==> src/rtl/px_word_align.sv <==
// Training-pattern word aligner: sweeps the gearbox slip until the word matches
// TRAIN_PATTERN for MATCH_CNT cycles. Optional loss monitor: ALIGN_LOCK_MONITOR_EN.
module px_word_align #(
  parameter logic [11:0] TRAIN_PATTERN = 12'h03F,
  parameter int unsigned SETTLE_CYCLES = 32'd4,
  parameter int unsigned MATCH_CNT     = 32'd16,
  parameter int unsigned LOSS_CNT      = 32'd4
) (
  input  logic        px_clk,
  input  logic        px_reset_n,
  input  logic [11:0] din,
  input  logic        align_start,
  input  logic        train_active,
  output logic [3:0]  slip_num,
  output logic        busy,
  output logic        aligned,
  output logic        align_fail
);

  typedef enum logic [2:0] {
    ST_IDLE   = 3'd0,
    ST_SETTLE = 3'd1,
    ST_CHECK  = 3'd2,
    ST_NEXT   = 3'd3,
    ST_LOCKED = 3'd4,
    ST_FAIL   = 3'd5
  } state_t;

  localparam logic [3:0] SETTLE_LAST = 4'(SETTLE_CYCLES - 32'd1);
  localparam logic [7:0] MATCH_LAST  = 8'(MATCH_CNT - 32'd1);
  localparam logic [7:0] LOSS_LAST   = 8'(LOSS_CNT - 32'd1);
  localparam logic [3:0] SLIP_MAX    = 4'd11;

  state_t      state_r, next_state_s;
  logic [3:0]  settle_cnt_r, settle_cnt_s;
  logic [7:0]  match_cnt_r, match_cnt_s;
  logic [3:0]  slip_num_r, slip_num_s;
  logic        busy_r, busy_s;
  logic        aligned_r, aligned_s;
  logic        align_fail_r, align_fail_s;
  logic        restart_s;
  logic        din_match_s;

`ifdef ALIGN_LOCK_MONITOR_EN
  logic [7:0]  loss_cnt_r, loss_cnt_s;
`else
  logic [8:0]  unused_s;
  assign unused_s = {train_active, LOSS_LAST};
`endif

  assign din_match_s = (din == TRAIN_PATTERN);

  assign slip_num   = slip_num_r;
  assign busy       = busy_r;
  assign aligned    = aligned_r;
  assign align_fail = align_fail_r;

  // Next-state and next-output decode for the search sequencer.
  always_comb begin
    next_state_s = state_r;
    settle_cnt_s = settle_cnt_r;
    match_cnt_s  = match_cnt_r;
    slip_num_s   = slip_num_r;
    busy_s       = busy_r;
    aligned_s    = aligned_r;
    align_fail_s = align_fail_r;
    restart_s    = 1'b0;
`ifdef ALIGN_LOCK_MONITOR_EN
    loss_cnt_s   = loss_cnt_r;
`endif

    case (state_r)
      ST_IDLE, ST_FAIL: begin
        if (align_start) begin
          restart_s = 1'b1;
        end else begin
          restart_s = 1'b0;
        end
      end

      ST_LOCKED: begin
`ifdef ALIGN_LOCK_MONITOR_EN
        // A start request and a loss trip collapse into the same single restart.
        if (align_start) begin
          restart_s = 1'b1;
        end else if (train_active && !din_match_s) begin
          if (loss_cnt_r >= LOSS_LAST) begin
            restart_s = 1'b1;
          end else begin
            loss_cnt_s = loss_cnt_r + 8'd1;
          end
        end else begin
          loss_cnt_s = 8'd0;
        end
`else
        if (align_start) begin
          restart_s = 1'b1;
        end else begin
          restart_s = 1'b0;
        end
`endif
      end

      ST_SETTLE: begin
        if (settle_cnt_r >= SETTLE_LAST) begin
          next_state_s = ST_CHECK;
          match_cnt_s  = 8'd0;
        end else begin
          settle_cnt_s = settle_cnt_r + 4'd1;
        end
      end

      ST_CHECK: begin
        if (din_match_s) begin
          match_cnt_s = (match_cnt_r == 8'hFF) ? 8'hFF : match_cnt_r + 8'd1;
          if (match_cnt_r >= MATCH_LAST) begin
            next_state_s = ST_LOCKED;
            aligned_s    = 1'b1;
            busy_s       = 1'b0;
          end else begin
            next_state_s = ST_CHECK;
          end
        end else begin
          next_state_s = ST_NEXT;
        end
      end

      ST_NEXT: begin
        if (slip_num_r < SLIP_MAX) begin
          slip_num_s   = slip_num_r + 4'd1;
          settle_cnt_s = 4'd0;
          next_state_s = ST_SETTLE;
        end else begin
          slip_num_s   = 4'd0;
          align_fail_s = 1'b1;
          busy_s       = 1'b0;
          next_state_s = ST_FAIL;
        end
      end

      default: begin
        next_state_s = ST_IDLE;
        settle_cnt_s = 4'd0;
        match_cnt_s  = 8'd0;
        slip_num_s   = 4'd0;
        busy_s       = 1'b0;
        aligned_s    = 1'b0;
        align_fail_s = 1'b0;
      end
    endcase

    if (restart_s) begin
      next_state_s = ST_SETTLE;
      settle_cnt_s = 4'd0;
      slip_num_s   = 4'd0;
      busy_s       = 1'b1;
      aligned_s    = 1'b0;
      align_fail_s = 1'b0;
`ifdef ALIGN_LOCK_MONITOR_EN
      loss_cnt_s   = 8'd0;
`endif
    end else begin
      next_state_s = next_state_s;
    end
  end

  // State, counter and output registers.
  always_ff @(posedge px_clk or negedge px_reset_n) begin
    if (!px_reset_n) begin
      state_r      <= ST_IDLE;
      settle_cnt_r <= 4'd0;
      match_cnt_r  <= 8'd0;
      slip_num_r   <= 4'd0;
      busy_r       <= 1'b0;
      aligned_r    <= 1'b0;
      align_fail_r <= 1'b0;
`ifdef ALIGN_LOCK_MONITOR_EN
      loss_cnt_r   <= 8'd0;
`endif
    end else begin
      state_r      <= next_state_s;
      settle_cnt_r <= settle_cnt_s;
      match_cnt_r  <= match_cnt_s;
      slip_num_r   <= slip_num_s;
      busy_r       <= busy_s;
      aligned_r    <= aligned_s;
      align_fail_r <= align_fail_s;
`ifdef ALIGN_LOCK_MONITOR_EN
      loss_cnt_r   <= loss_cnt_s;
`endif
    end
  end

endmodule

==> config.mk <==
export PLATFORM = ihp-sg13g2
export DESIGN_NAME = px_word_align
export DESIGN_NICKNAME = d
export VERILOG_FILES = /design/src/rtl/px_word_align.sv
export SDC_FILE = /design/constraint.sdc
export NUM_CORES = 1
export LEC_CHECK = 0
export ABC_CLOCK_PERIOD_IN_PS = 2900
export BUFFER_PORTS_ARGS = -buffer_cell sg13g2_buf_1
export CAP_MARGIN = 20
export CORE_AREA = 20 20 83 86
export DETAILED_ROUTE_END_ITERATION = 16
export DIE_AREA = 0 0 103 106
export GPL_ROUTABILITY_DRIVEN = 0
export GPL_TIMING_DRIVEN = 0
export PLACE_DENSITY = 0.82
export SLEW_MARGIN = 15
export SYNTH_ARGS = -nofsm -noshare
export SYNTH_HDL_FRONTEND = slang
export SYNTH_SLANG_ARGS = --single-unit
==> constraint.sdc <==
create_clock -name px_clk -period 2.9 [get_ports px_clk]
set_input_delay 0.435 -clock px_clk [delete_from_list [all_inputs] [get_ports px_clk]]
set_output_delay 0.435 -clock px_clk [all_outputs]
set_load 0.02 [all_outputs]
Yosys cells after proc, flatten, opt, wreduce, memory -nomap -nowiden
Cells that the tools add are included.

Input bits: 16. Register bits: 22. Output and inout bits: 7. Logic and storage cells: 78.

Order comparisons: 3. Add/subtract/negate cells: 3. Eq/ne operators: 20. Reductions and logical operators: 13. Bitwise gates (word level): 1. Multiplexer cells: 31.

Operators with widths (count): 8-bit 2-to-1 mux (3); 8-bit one-hot mux with 3 select lines (1); 4-bit 2-to-1 mux (5); 3-bit != test (second input constant) (6); 3-bit 2-to-1 mux (5); 12-bit by 6-bit equality test with 1-bit output (second input constant) (1); 3-bit one-hot mux with 4 select lines (1); 4-bit one-hot mux with 3 select lines (1); 4-bit OR reduction (3); 1-bit 2-to-1 mux (11); 2-bit by 1-bit != test with 1-bit output (second input constant) (5); 5-bit OR reduction (2); 3-bit AND reduction (3); 4-bit by 1-bit adder with 4-bit output (second input constant) (2); 8-bit by 1-bit adder with 8-bit output (second input constant) (1); 8-bit equality test (second input constant) (1); 8-bit by 4-bit greater-or-equal comparator with 1-bit output (second input constant) (1); 4-bit one-hot mux with 2 select lines (1); 3-bit by 2-bit equality test with 1-bit output (second input constant) (2); 3-bit equality test (second input constant) (2); 4-bit by 2-bit greater-or-equal comparator with 1-bit output (second input constant) (1); 4-bit less-than comparator (second input constant) (1); 2-bit != test (second input constant) (2); 1-bit one-hot mux with 2 select lines (2); 7 further kinds (8).

Longest topological paths before layout
Gate-level depths: netlist of run 1.

Word-level depth: 5. Gate-level depth with buffers: 6. Depth with buffers taken out: 5.

Worst setup path before layout of run 1
OpenSTA, ideal clock, no wires.

Kind: input port to flip-flop. From: input port din[0]. To: register match_cnt_r[0]. Required time: 2.777 ns. Setup slack: 1.650 ns. Cell stages on the path: 5. Buffers on the path: 0. Library setup time: 0.123 ns. Arrival time: 1.127 ns. Cells stage by stage: nand4_1 > nor4_2 > nand2_1 > nand3_1 > mux2_2.

Cells in the longest elaborated chain, start to end: 3.

Ends and longest elaborated chain: from (decl) (RTL line 11) `input logic [11:0] din,`; 12-bit by 6-bit equality test with 1-bit output (RTL line 51) `assign din_match_s = (din == TRAIN_PATTERN);`; 2-bit != test (no source line); 3-bit AND reduction (no source line); to (signal assigned) (RTL line 183) `match_cnt_r <= match_cnt_s;`; to (decl) (RTL line 36) `logic [7:0] match_cnt_r, match_cnt_s;`.

Every way passes these cells. A chain may end at the register's enable or synchronous reset.

Worst setup path in the final report of run 1
From: register state_r[1]. To: register match_cnt_r[3].

Cells in the longest elaborated chain, start to end: 4. Elaborated cells between the ends (all ways): 12. Classes of those cells: eq/ne: 7; mux: 1; bitwise: 1; reduce/logical: 3.

Ends and longest elaborated chain: from (decl) (RTL line 34) `state_t state_r, next_state_s;`; from (signal assigned) (RTL line 181) `state_r <= next_state_s;`; 3-bit by 2-bit equality test with 1-bit output, or another cell as far along (RTL line 72) `case (state_r)`; 4-bit OR reduction (no source line); 1-bit inverter (no source line); 3-bit AND reduction (no source line).

Several ways; a longest one is shown, not always the timed one.

==> results by group, run 1 <==
Drt
  – DR WL/cell: roughly 24 µm
  – Number of vias per cell: roughly 6.6
  – Post-DRT Antenna Nets: 0
  – Via count: ~1,100
  – Total iterations of the first detailed-routing run: 4
  – First DRT Iteration DRCs: 98
  – Total Wirelength: 4189 µm
  – DR DRC count: 0

Pwr
  – Comb pwr share: 0.252
  – Int Power: around 0.62 mW
  – Pwr dens: around 350 mW/mm²
  – Clock power share: 0.119
  – VDD IR max: 0.001644 V
  – Sw frac: 0.2759
  – NetSw: between 0.2 and 0.25 mW
  – Pleak: 92.42 nW
  – Flop pwr share: 0.629

Critical path
  – Critical path cell sequence: buf_2 -> buf_1 -> nor2_1 -> a221oi_1 -> nand2b_1 -> a22oi_1
  – Max Fanout on Critical Path: 8
  – Crit path DAT: roughly 1400 ps
  – Capturing point of the worst reg2reg path: match_cnt_r[3]$_DFFE_PN0P_
  – Type of origin of the critical path: flop
  – WS Path Type: flop to flop
  – Kind of end point of the critical path: flop
  – Crit-path max cell delay: about 370 ps
  – Critical path's slowest cell: a221oi_1
  – Reg2reg start: state_r[1]$_DFFE_PN0P_
  – CP required: around 3000 ps
  – R2R Setup Slk: around 1600 ps
  – Reg2reg path depth: 6

Logic synthesis
  – Main synth FF type: dfrbpq_1
  – Sequential share of the synthesized area: 0.4861
  – Mapped Cells: approximately 140
  – Yosys cell types: 25
  – Syn avg cell area: about 16 µm²
  – FF+latch count, synth: 22
  – Post-synth top area cell: dfrbpq_1
  – Area contributors post-synth: dfrbpq_1, a21o_1, nand2_1
  – Top-count cell post-synth: dfrbpq_1
  – Share of the synthesized area in the top cell type: 0.4861
  – Top post-synthesis cells by count: dfrbpq_1, nand2_1, a21oi_1, nand2b_1, o21ai_1
  – Synth Warn #: 1
  – Syn_nets: approximately 160
  – Synthesized area: ~0.0022 mm²

Placement
  – Placed cell area: approximately 0.0024 mm²
  – Post-Place Cells: ~170
  – HPWL Detailed: 3255 µm
  – I/O Buffers: 21

STA
  – Clock skew: 6.833 ps
  – Fmax achieved: 753.3 MHz
  – RSZ-0062 raised after global routing: false
  – Setup tns final: 0 ps
  – Final min period: 1327 ps
  – Final hold vios: 0
  – Final period util: 0.4578
  – Final setup violation count: 0
  – Max_slew headroom: 0.8470
  – Slew at the pin closest to its max-slew limit: around 380 ps
  – Pins over their slew limit: 0
  – Max-fanout violation count: 0

Finish
  – Area growth, synth to finish: 11.05%
  – Design Area, Final: ~0.0025 mm²
  – Layout cell share with drive strength beyond 1: 0.05714
  – Final #Nets: around 190
  – # diodes: 0
  – Cell Count, Final, Fillers Out: approximately 180

GRT
  – Vias in the first global route: 1,088
  – Initial antenna violation count: 0
  – Largest net degree at the start of global routing: 9
  – First-pass GRT wire length: around 6700 µm
  – Gr ovfl total: 0
  – Gr usage total: 0.05626

Die
  – # rows: 16
  – Initial core utilization: 0.5875
  – Ports: 23
  – Tap cell count: 0
  – DIE AREA: about 0.011 mm²
  – CORE AREA: roughly 0.0038 mm²
  – Die height: about 110 µm
  – Die X: slightly above 100 µm

Clocking
  – Clock transition at path regs: 70 ps
  – Cts repair resizes: 0
  – Clock sinks: 22
  – Hold-fix buffers, CTS: 0
  – H-Tree Depth: 2
  – Clk root buf: buf_2
  – Deepest clock path buffer count: 2
  – Number of buffers created by CTS: 5
  – Latest clock arrival within the worst-skew pair: approximately 200 ps
  – CTS tree: built
  – Post-CTS Setup Bufs: 0

Worst hold path
  – Hold Path Class: flop to flop
  – Hold EP: settle_cnt_r[2]$_DFFE_PN0P_
  – HP Start: settle_cnt_r[2]$_DFFE_PN0P_
  – Hold depth: 1

Outcome
  – Outcome: finished, final reports clean

Flow run
  – Max-cap violations: 0
## logic make-up after synthesis
family / synth area share
AND/OR/NAND/NOR: 0.2815
AO/OA/AOI/OAI: 0.1824
flip-flops: 0.4861
buffers and inverters: 0.02619
multiplexers: 0.01719
XOR/XNOR: 0.006547
## per-layer routing
layer   routed length, µm  GRT usage  share of wire  up-vias
Metal4                265   0.002759          0.063        0
Metal5                  0          0              0        -
Metal2               2342     0.1655           0.56      525
Metal3               1581    0.07176           0.38       46
Metal1                  -          -              -      577
## layout by cell type, fill, tap and decap left out, types with 5 or more instances in the layout
| cell type | synthesis | layout |
|---|---|---|
| nand2b_1 | 12 | 12 |
| a21o_1 | 10 | 10 |
| inv_1 | 9 | 11 |
| a22oi_1 | 5 | 5 |
| buf_1 | 0 | 26 |
| and2_1 | 7 | 7 |
| a21oi_1 | 12 | 12 |
| o21ai_1 | 11 | 11 |
| buf_2 | 1 | 6 |
| nor2_1 | 9 | 9 |
| nand2_1 | 15 | 15 |
| dfrbpq_1 | 22 | 22 |
| nand3_1 | 6 | 6 |
## critical path: cells and delay by family, from the launching register on
kind,cells,cell delay [ps]
flip-flops,1,240
AO/OA/AOI/OAI,2,430
buffers and inverters,2,260
AND/OR/NAND/NOR,2,270
## final cells by class
class | instances | area [µm²]
flip-flops and latches | 22 | 1078
clock buffers | 5 | 45.36
inverters | 9 | 48.99
multi-input cells | 110 | 1081
repair buffers | 26 | 188.7
clock inverters | 2 | 10.89
plain buffers | 1 | 9.072
fillers | 190 | 1312
## state kept, by name, indices dropped and copies added (netlist names)
name,flops
match_cnt_r,8
align_fail,1
busy,1
state_r,3
aligned,1
slip_num,4
settle_cnt_r,4
## power by group through the flow
| stage | Sequential, mW | Clock, mW | Combinational [mW] |
|---|---|---|---|
| after global placement | 0.536 | 0 | 0.196 |
| after floorplan | 0.544 | 0 | 0.138 |
| after CTS | 0.533 | 0.105 | 0.214 |
| after global routing | 0.538 | 0.115 | 0.236 |
| after detailed placement | 0.541 | 0 | 0.212 |
| final | 0.535 | 0.101 | 0.214 |
## stage by stage
stage          power [mW]  hold slack [ps]  utilization  setup slack (ps)
6_report           0.8499            286.2       0.6524              1573
2_1_floorplan      0.6814            252.3            -              1650
5_1_grt            0.8892            299.8       0.6524              1457
3_5_place_dp       0.7522            267.6       0.6375              1444
3_3_place_gp       0.7320            262.0       0.6279              1477
4_1_cts            0.8517            285.7       0.6524              1587
## worst max path at each step
stage                                 startpoint                         end  slack [ps]  cells past startpoint
after floorplan                           din[0]  match_cnt_r[0]$_DFFE_PN0P_        1650                      5
after global placement                    din[0]  match_cnt_r[4]$_DFFE_PN0P_        1480                      6
after detailed placement                  din[0]  match_cnt_r[3]$_DFFE_PN0P_        1440                      6
after CTS                 state_r[1]$_DFFE_PN0P_  match_cnt_r[3]$_DFFE_PN0P_        1590                      6
after global routing      state_r[1]$_DFFE_PN0P_  match_cnt_r[5]$_DFFE_PN0P_        1460                      6
final                     state_r[1]$_DFFE_PN0P_  match_cnt_r[3]$_DFFE_PN0P_        1570                      6
Note: power is estimated with default switching activity, not from simulation.
==> inputs of run 2 (changes only) <==
==> config.mk (replaced) <==
export PLATFORM = ihp-sg13g2
export DESIGN_NAME = px_word_align
export DESIGN_NICKNAME = d
export VERILOG_FILES = /design/src/rtl/px_word_align.sv
export SDC_FILE = /design/constraint.sdc
export NUM_CORES = 1
export LEC_CHECK = 0
export ABC_CLOCK_PERIOD_IN_PS = 1200
export BUFFER_PORTS_ARGS = -buffer_cell sg13g2_buf_1
export CAP_MARGIN = 20
export CORE_MARGIN = 20
export CORE_UTILIZATION = 50
export DETAILED_ROUTE_END_ITERATION = 16
export GPL_ROUTABILITY_DRIVEN = 0
export GPL_TIMING_DRIVEN = 0
export PLACE_DENSITY = 0.76
export SLEW_MARGIN = 15
export SYNTH_ARGS = -nofsm -noshare
export SYNTH_HDL_FRONTEND = slang
export SYNTH_SLANG_ARGS = --single-unit
==> constraint.sdc (replaced) <==
create_clock -name px_clk -period 1.2 [get_ports px_clk]
set_input_delay 0.18 -clock px_clk [delete_from_list [all_inputs] [get_ports px_clk]]
set_output_delay 0.18 -clock px_clk [all_outputs]
set_load 0.02 [all_outputs]
==> results by group, run 2 (same netlist as run 1, synthesis figures left out) <==
Finish
  – Most common cell after layout, fill and taps aside: buf_1
  – Layout cell share with drive strength beyond 1: 0.09189 (+0.03475)
  – Most frequent cells in the layout: buf_1, dfrbpq_1, nand2_1
  – Area growth, synth to finish: 15.38%
  – Largest register FFs: 8 (unchanged)
  – # diodes: 0 (unchanged)
  – Final #Nets: 201 (+5.2%)
  – Biggest register: match_cnt_r
  – Design Area, Final: 0.002558 mm² (+3.9%)

Die
  – Initial core utilization: 0.5534 (-0.03406)
  – # rows: 16 (unchanged)
  – CORE AREA: 0.004006 mm² (+6.2%)
  – Die X: 106.6 µm (+3.5%)
  – DIE AREA: 0.01136 mm² (+4.1%)
  – Die height: 106.6 µm (+0.56%)
  – Tap cell count: 0 (unchanged)
  – Ports: 23 (unchanged)

STA
  – Max-fanout violation count: 0 (unchanged)
  – Final hold vios: 0 (unchanged)
  – Slew at the pin closest to its max-slew limit: 242.7 ps (-140.8 ps)
  – Final min period: 1163 ps (-164.2 ps)
  – Fmax achieved: 859.6 MHz (+14%)
  – Max_slew headroom: 0.9032 (+0.05616)
  – Pins over their slew limit: 0 (unchanged)
  – Hold_ws: 238.9 ps (-47.24 ps)
  – Clock skew: 11.45 ps (+4.615 ps)
  – Final setup violation count: 0 (unchanged)
  – Final period util: 0.9694 (+0.5117)

Critical path
  – Reg2reg path depth: 6 (unchanged)
  – Capturing point of the worst reg2reg path: match_cnt_r[0]$_DFFE_PN0P_
  – Crit path DAT: 1250 ps (-150 ps)
  – Type of origin of the critical path: flop
  – Reg2reg start: state_r[0]$_DFFE_PN0P_
  – CP required: 1280 ps (-1690 ps)
  – WS Path Type: flop to flop
  – Crit path capture: match_cnt_r[0]$_DFFE_PN0P_
  – R2R Setup Slk: 40 ps (-1540 ps)
  – Kind of end point of the critical path: flop
  – Max Fanout on Critical Path: 8 (unchanged)
  – CP startpoint: state_r[0]$_DFFE_PN0P_

GRT
  – Gr usage total: 0.05713 (+0.0008728)
  – Initial antenna violation count: 0 (unchanged)
  – First-pass GRT wire length: 7056 µm (+4.8%)
  – Vias in the first global route: 1,157 (+6.3%)
  – Gr ovfl total: 0 (unchanged)
  – Largest net degree at the start of global routing: 9 (unchanged)

Clocking
  – Number of buffers created by CTS: 5 (unchanged)
  – Clock sinks: 22 (unchanged)
  – Clk root buf: buf_2
  – Clock transition at path regs: 70 ps (about the same)
  – Deepest clock path buffer count: 2 (unchanged)
  – Hold-fix buffers, CTS: 0 (unchanged)
  – CTS tree: built
  – Latest clock arrival within the worst-skew pair: 200 ps (about the same)
  – H-Tree Depth: 2 (unchanged)

Drt
  – Total iterations of the first detailed-routing run: 4 (unchanged)
  – DR WL/cell: 23.01 µm (-3.9%)
  – Post-DRT Antenna Nets: 0 (unchanged)
  – Number of vias per cell: 6.368 (-2.9%)
  – DR DRC count: 0 (unchanged)
  – First DRT Iteration DRCs: 92 (-6.1%)
  – Via count: 1,178 (+2.6%)
  – Total Wirelength: 4256 µm (+1.6%)

Outcome
  – Outcome: finished, final reports clean

Pwr
  – Pleak: 102.5 nW (+11%)
  – VDD IR max: 0.006651 V (+300%)
  – Final Power: 2.092 mW (+150%)
  – Pwr dens: 817.9 mW/mm² (+140%)

Flow run
  – Max-cap violations: 0 (unchanged)

Placement
  – I/O Buffers: 21 (unchanged)
  – HPWL Detailed: 3191 µm (-2.0%)
  – Placed cell area: 0.002406 mm² (unchanged)

Worst hold path
  – Hold Path Class: primary input to async pin
run 2: where the power goes:
| group | internal, mW | switching (mW) |
|---|---|---|
| Sequential | 1.19 | 0.108 |
| Combinational | 0.251 | 0.301 |
| Clock | 0.0885 | 0.160 |
| Total | 1.52 | 0.568 |
run 2: repair_timing:
action	in CTS	in global routing
setup buffers	6	4
gates resized for setup	0	5
pin swaps	1	5
setup endpoints to repair	6	12
run 2: per-layer routing:
metal / vias to the layer above / wire length (µm) / track usage
Metal4: 0 / 195 / 0.001751
Metal1: 602 / - / -
Metal3: 53 / 1852 / 0.08358
Metal2: 523 / 2208 / 0.1524
Metal5: - / 0 / 0
run 2: cell type report:
class / count / area (µm²)
inverter: 9 / 48.99
sequential: 22 / 1080
timing repair buffer: 36 / 272.2
buffer: 1 / 9.072
multi-input combinational: 110 / 1092
clock buffer: 5 / 45.36
fill: 204 / 1448
clock inverter: 2 / 10.89
run 2: worst min path at each step:
stage	start	to	slack, ps
2_1_floorplan	settle_cnt_r[3]$_DFFE_PN0P_	settle_cnt_r[3]$_DFFE_PN0P_	250
3_3_place_gp	settle_cnt_r[3]$_DFFE_PN0P_	settle_cnt_r[3]$_DFFE_PN0P_	260
3_5_place_dp	settle_cnt_r[2]$_DFFE_PN0P_	settle_cnt_r[2]$_DFFE_PN0P_	270
5_1_grt	px_reset_n	state_r[0]$_DFFE_PN0P_	230
4_1_cts	px_reset_n	state_r[0]$_DFFE_PN0P_	240
6_report	px_reset_n	state_r[0]$_DFFE_PN0P_	240
run 2: worst max-delay path: stages, from the launching register on:
cell and delay [ps]:
dfrbpq_1 280, nand2b_1 150, nor2_2 120, nand2_1 130
nand3_1 80, buf_4 110, mux2_2 170
run 2: per-stage QoR:
step / instances / util / setup TNS (ps) / worst slack, ps
4_1_cts: 181 / 0.6255 / 0 / 37.67
3_3_place_gp: 163 / 0.5915 / 0 / 15.12
2_1_floorplan: 142 / - / 0 / 172.2
6_report: 185 / 0.6386 / 0 / 36.71
5_1_grt: 185 / 0.6386 / -33.98 / -33.98
3_5_place_dp: 168 / 0.6005 / -57.57 / -33.11
==> inputs of run 3 (changes only) <==
--- a/config.mk
+++ b/config.mk
@@ -5,7 +5,7 @@
 export SDC_FILE = /design/constraint.sdc
 export NUM_CORES = 1
 export LEC_CHECK = 0
-export ABC_CLOCK_PERIOD_IN_PS = 1200
+export ABC_CLOCK_PERIOD_IN_PS = 1000
 export BUFFER_PORTS_ARGS = -buffer_cell sg13g2_buf_1
 export CAP_MARGIN = 20
 export CORE_MARGIN = 20
==> constraint.sdc (replaced) <==
create_clock -name px_clk -period 1 [get_ports px_clk]
set_input_delay 0.15 -clock px_clk [delete_from_list [all_inputs] [get_ports px_clk]]
set_output_delay 0.15 -clock px_clk [all_outputs]
set_load 0.02 [all_outputs]
==> results by group, run 3 (same netlist as run 1, synthesis figures left out) <==
Critical path
  – CP startpoint: state_r[0]$_DFFE_PN0P_
  – Reg2reg path depth: 7 (+1)
  – Type of origin of the critical path: flop
  – Kind of end point of the critical path: flop
  – WS Path Type: flop to flop
  – Crit path DAT: 1160 ps (-90 ps)
  – R2R Setup Slk: -70 ps (-110 ps)
  – Crit-path max cell delay: 220 ps (-60 ps)
  – Max Fanout on Critical Path: 5 (-3)
  – Critical path cell sequence: nand2b_1 -> nor4_2 -> buf_2 -> nand2_2 -> nand3_1 -> buf_4 -> mux2_2
  – Capturing point of the worst reg2reg path: match_cnt_r[0]$_DFFE_PN0P_
  – Reg2reg start: state_r[0]$_DFFE_PN0P_
  – Critical path's slowest cell: dfrbpq_2
  – CP required: 1090 ps (-190 ps)
  – Crit path capture: match_cnt_r[0]$_DFFE_PN0P_

Pwr
  – Pwr dens: 950.3 mW/mm² (+16%)
  – Pleak: 92.50 nW (-9.8%)
  – VDD IR max: 0.008524 V (+28%)
  – NetSw: 0.7583 mW (+34%)
  – Final Power: 2.705 mW (+29%)
  – Sw frac: 0.2803 (+0.008838)
  – Int Power: 1.947 mW (+28%)
  – Clock power share: 0.113 (-0.006)
  – Comb pwr share: 0.316 (+0.053)
  – Flop pwr share: 0.571 (-0.047)

Die
  – # rows: 16 (unchanged)
  – CORE AREA: 0.004006 mm² (unchanged)
  – DIE AREA: 0.01136 mm² (unchanged)
  – Tap cell count: 0 (unchanged)
  – Ports: 23 (unchanged)
  – Die X: 106.6 µm (unchanged)
  – Initial core utilization: 0.5534 (unchanged)
  – Die height: 106.6 µm (unchanged)

STA
  – Final min period: 1072 ps (-91.66 ps)
  – Setup tns final: -415.2 ps (-415.2 ps)
  – Pins over their slew limit: 0 (unchanged)
  – Worst setup margin: -71.63 ps (-108.3 ps)
  – Clock skew: 16.60 ps (+5.154 ps)
  – Final period util: 1.072 (+0.1022)
  – Final setup violation count: 11 (+11)
  – Slew at the pin closest to its max-slew limit: 247.3 ps (+4.593 ps)
  – Final hold vios: 0 (unchanged)
  – Max-fanout violation count: 0 (unchanged)
  – Max_slew headroom: 0.9014 (-0.001831)
  – Hold_ws: 228.7 ps (-10.18 ps)
  – Fmax achieved: 933.2 MHz (+8.6%)
  – RSZ-0062 raised after global routing: true

GRT
  – First-pass GRT wire length: 7099 µm (+0.61%)
  – Gr usage total: 0.05788 (+0.0007529)
  – Largest net degree at the start of global routing: 9 (unchanged)
  – Vias in the first global route: 1,144 (-1.1%)
  – Initial antenna violation count: 0 (unchanged)
  – Gr ovfl total: 0 (unchanged)

Drt
  – Number of vias per cell: 6.313 (-0.86%)
  – Post-DRT Antenna Nets: 0 (unchanged)
  – Via count: 1,332 (+13%)
  – Total Wirelength: 4732 µm (+11%)
  – DR WL/cell: 22.43 µm (-2.5%)
  – First DRT Iteration DRCs: 166 (+80%)
  – Total iterations of the first detailed-routing run: 4 (unchanged)
  – DR DRC count: 0 (unchanged)

Finish
  – Final #Nets: 227 (+13%)
  – Area growth, synth to finish: 28.40%
  – Cell Count, Final, Fillers Out: 211 (+14%)
  – Utilization after layout: 0.7106 (+0.07201)
  – Design Area, Final: 0.002847 mm² (+11%)
  – # diodes: 0 (unchanged)
  – Biggest register: match_cnt_r
  – Most common cell after layout, fill and taps aside: buf_1
  – Most frequent cells in the layout: buf_1, buf_2, dfrbpq_1
  – Largest register FFs: 8 (unchanged)
  – Layout cell share with drive strength beyond 1: 0.2133 (+0.1214)

Worst hold path
  – Hold Path Class: primary input to async pin

Placement
  – Setup slack after placement: -246.2 ps (-213.1 ps)
  – Post-Place Cells: 168 (unchanged)
  – HPWL Detailed: 3137 µm (-1.7%)
  – Placed cell area: 0.002406 mm² (unchanged)
  – I/O Buffers: 21 (unchanged)

Outcome
  – Outcome: complete, but fails checks
  – Failing checks: negative setup slack

Clocking
  – Clock transition at path regs: 80 ps (about the same)
  – Clock sinks: 22 (unchanged)
  – Number of buffers created by CTS: 5 (unchanged)
  – Deepest clock path buffer count: 2 (unchanged)
  – H-Tree Depth: 2 (unchanged)
  – Latest clock arrival within the worst-skew pair: 200 ps (about the same)
  – CTS tree: built
  – Hold-fix buffers, CTS: 0 (unchanged)
  – Clk root buf: buf_2

Flow run
  – Max-cap violations: 0 (unchanged)
## run 3: layer usage
metal   global-route usage  vias up  wire [µm]
Metal1                   -      653          -
Metal2              0.1673      605       2544
Metal3             0.07637       74       1758
Metal4                   0        0        428
Metal5                   0        -          0
## run 3: layout make-up
type	instances	area, µm²
Fill cell	173	1159
Multi-Input combinational cell	110	1149
Sequential cell	22	1094
Timing Repair Buffer	62	489.9
Inverter	9	48.99
Clock buffer	5	45.36
Clock inverter	2	10.89
Buffer	1	9.072
## run 3: power groups by stage
stage	Clock, mW	Combinational, mW	Sequential [mW]
after floorplan	0	0.399	1.58
after global placement	0	0.572	1.56
after detailed placement	0	0.599	1.57
after CTS	0.305	0.764	1.54
after global routing	0.345	0.937	1.55
final	0.306	0.854	1.55
## run 3: worst min-delay path by stage
stage	cells past startpoint	start	endpoint	slack, ps
3_5_place_dp	1	settle_cnt_r[3]$_DFFE_PN0P_	settle_cnt_r[3]$_DFFE_PN0P_	260
5_1_grt	2	px_reset_n	match_cnt_r[5]$_DFFE_PN0P_	210
2_1_floorplan	0	px_reset_n	align_fail$_DFFE_PN0P_	250
4_1_cts	4	din[6]	match_cnt_r[7]$_DFFE_PN0P_	210
6_report	2	px_reset_n	match_cnt_r[5]$_DFFE_PN0P_	230
3_3_place_gp	1	settle_cnt_r[3]$_DFFE_PN0P_	settle_cnt_r[3]$_DFFE_PN0P_	260
## run 3: repair_timing
| action | in CTS | in global routing |
|---|---|---|
| pin swaps | 12 | 21 |
| cloned | 0 | 0 |
| setup endpoints to repair | 21 | 18 |
| resized for setup | 15 | 16 |
| hold endpoints to repair | 0 | 0 |
| setup buffers | 23 | 14 |
## run 3: critical path: cells and delay by family, from the launching register on
family                 cells  cell delay, ps
muxes                      1             170
DFF                        1             220
buffers and inverters      2             240
and+or+nand+nor            4             340
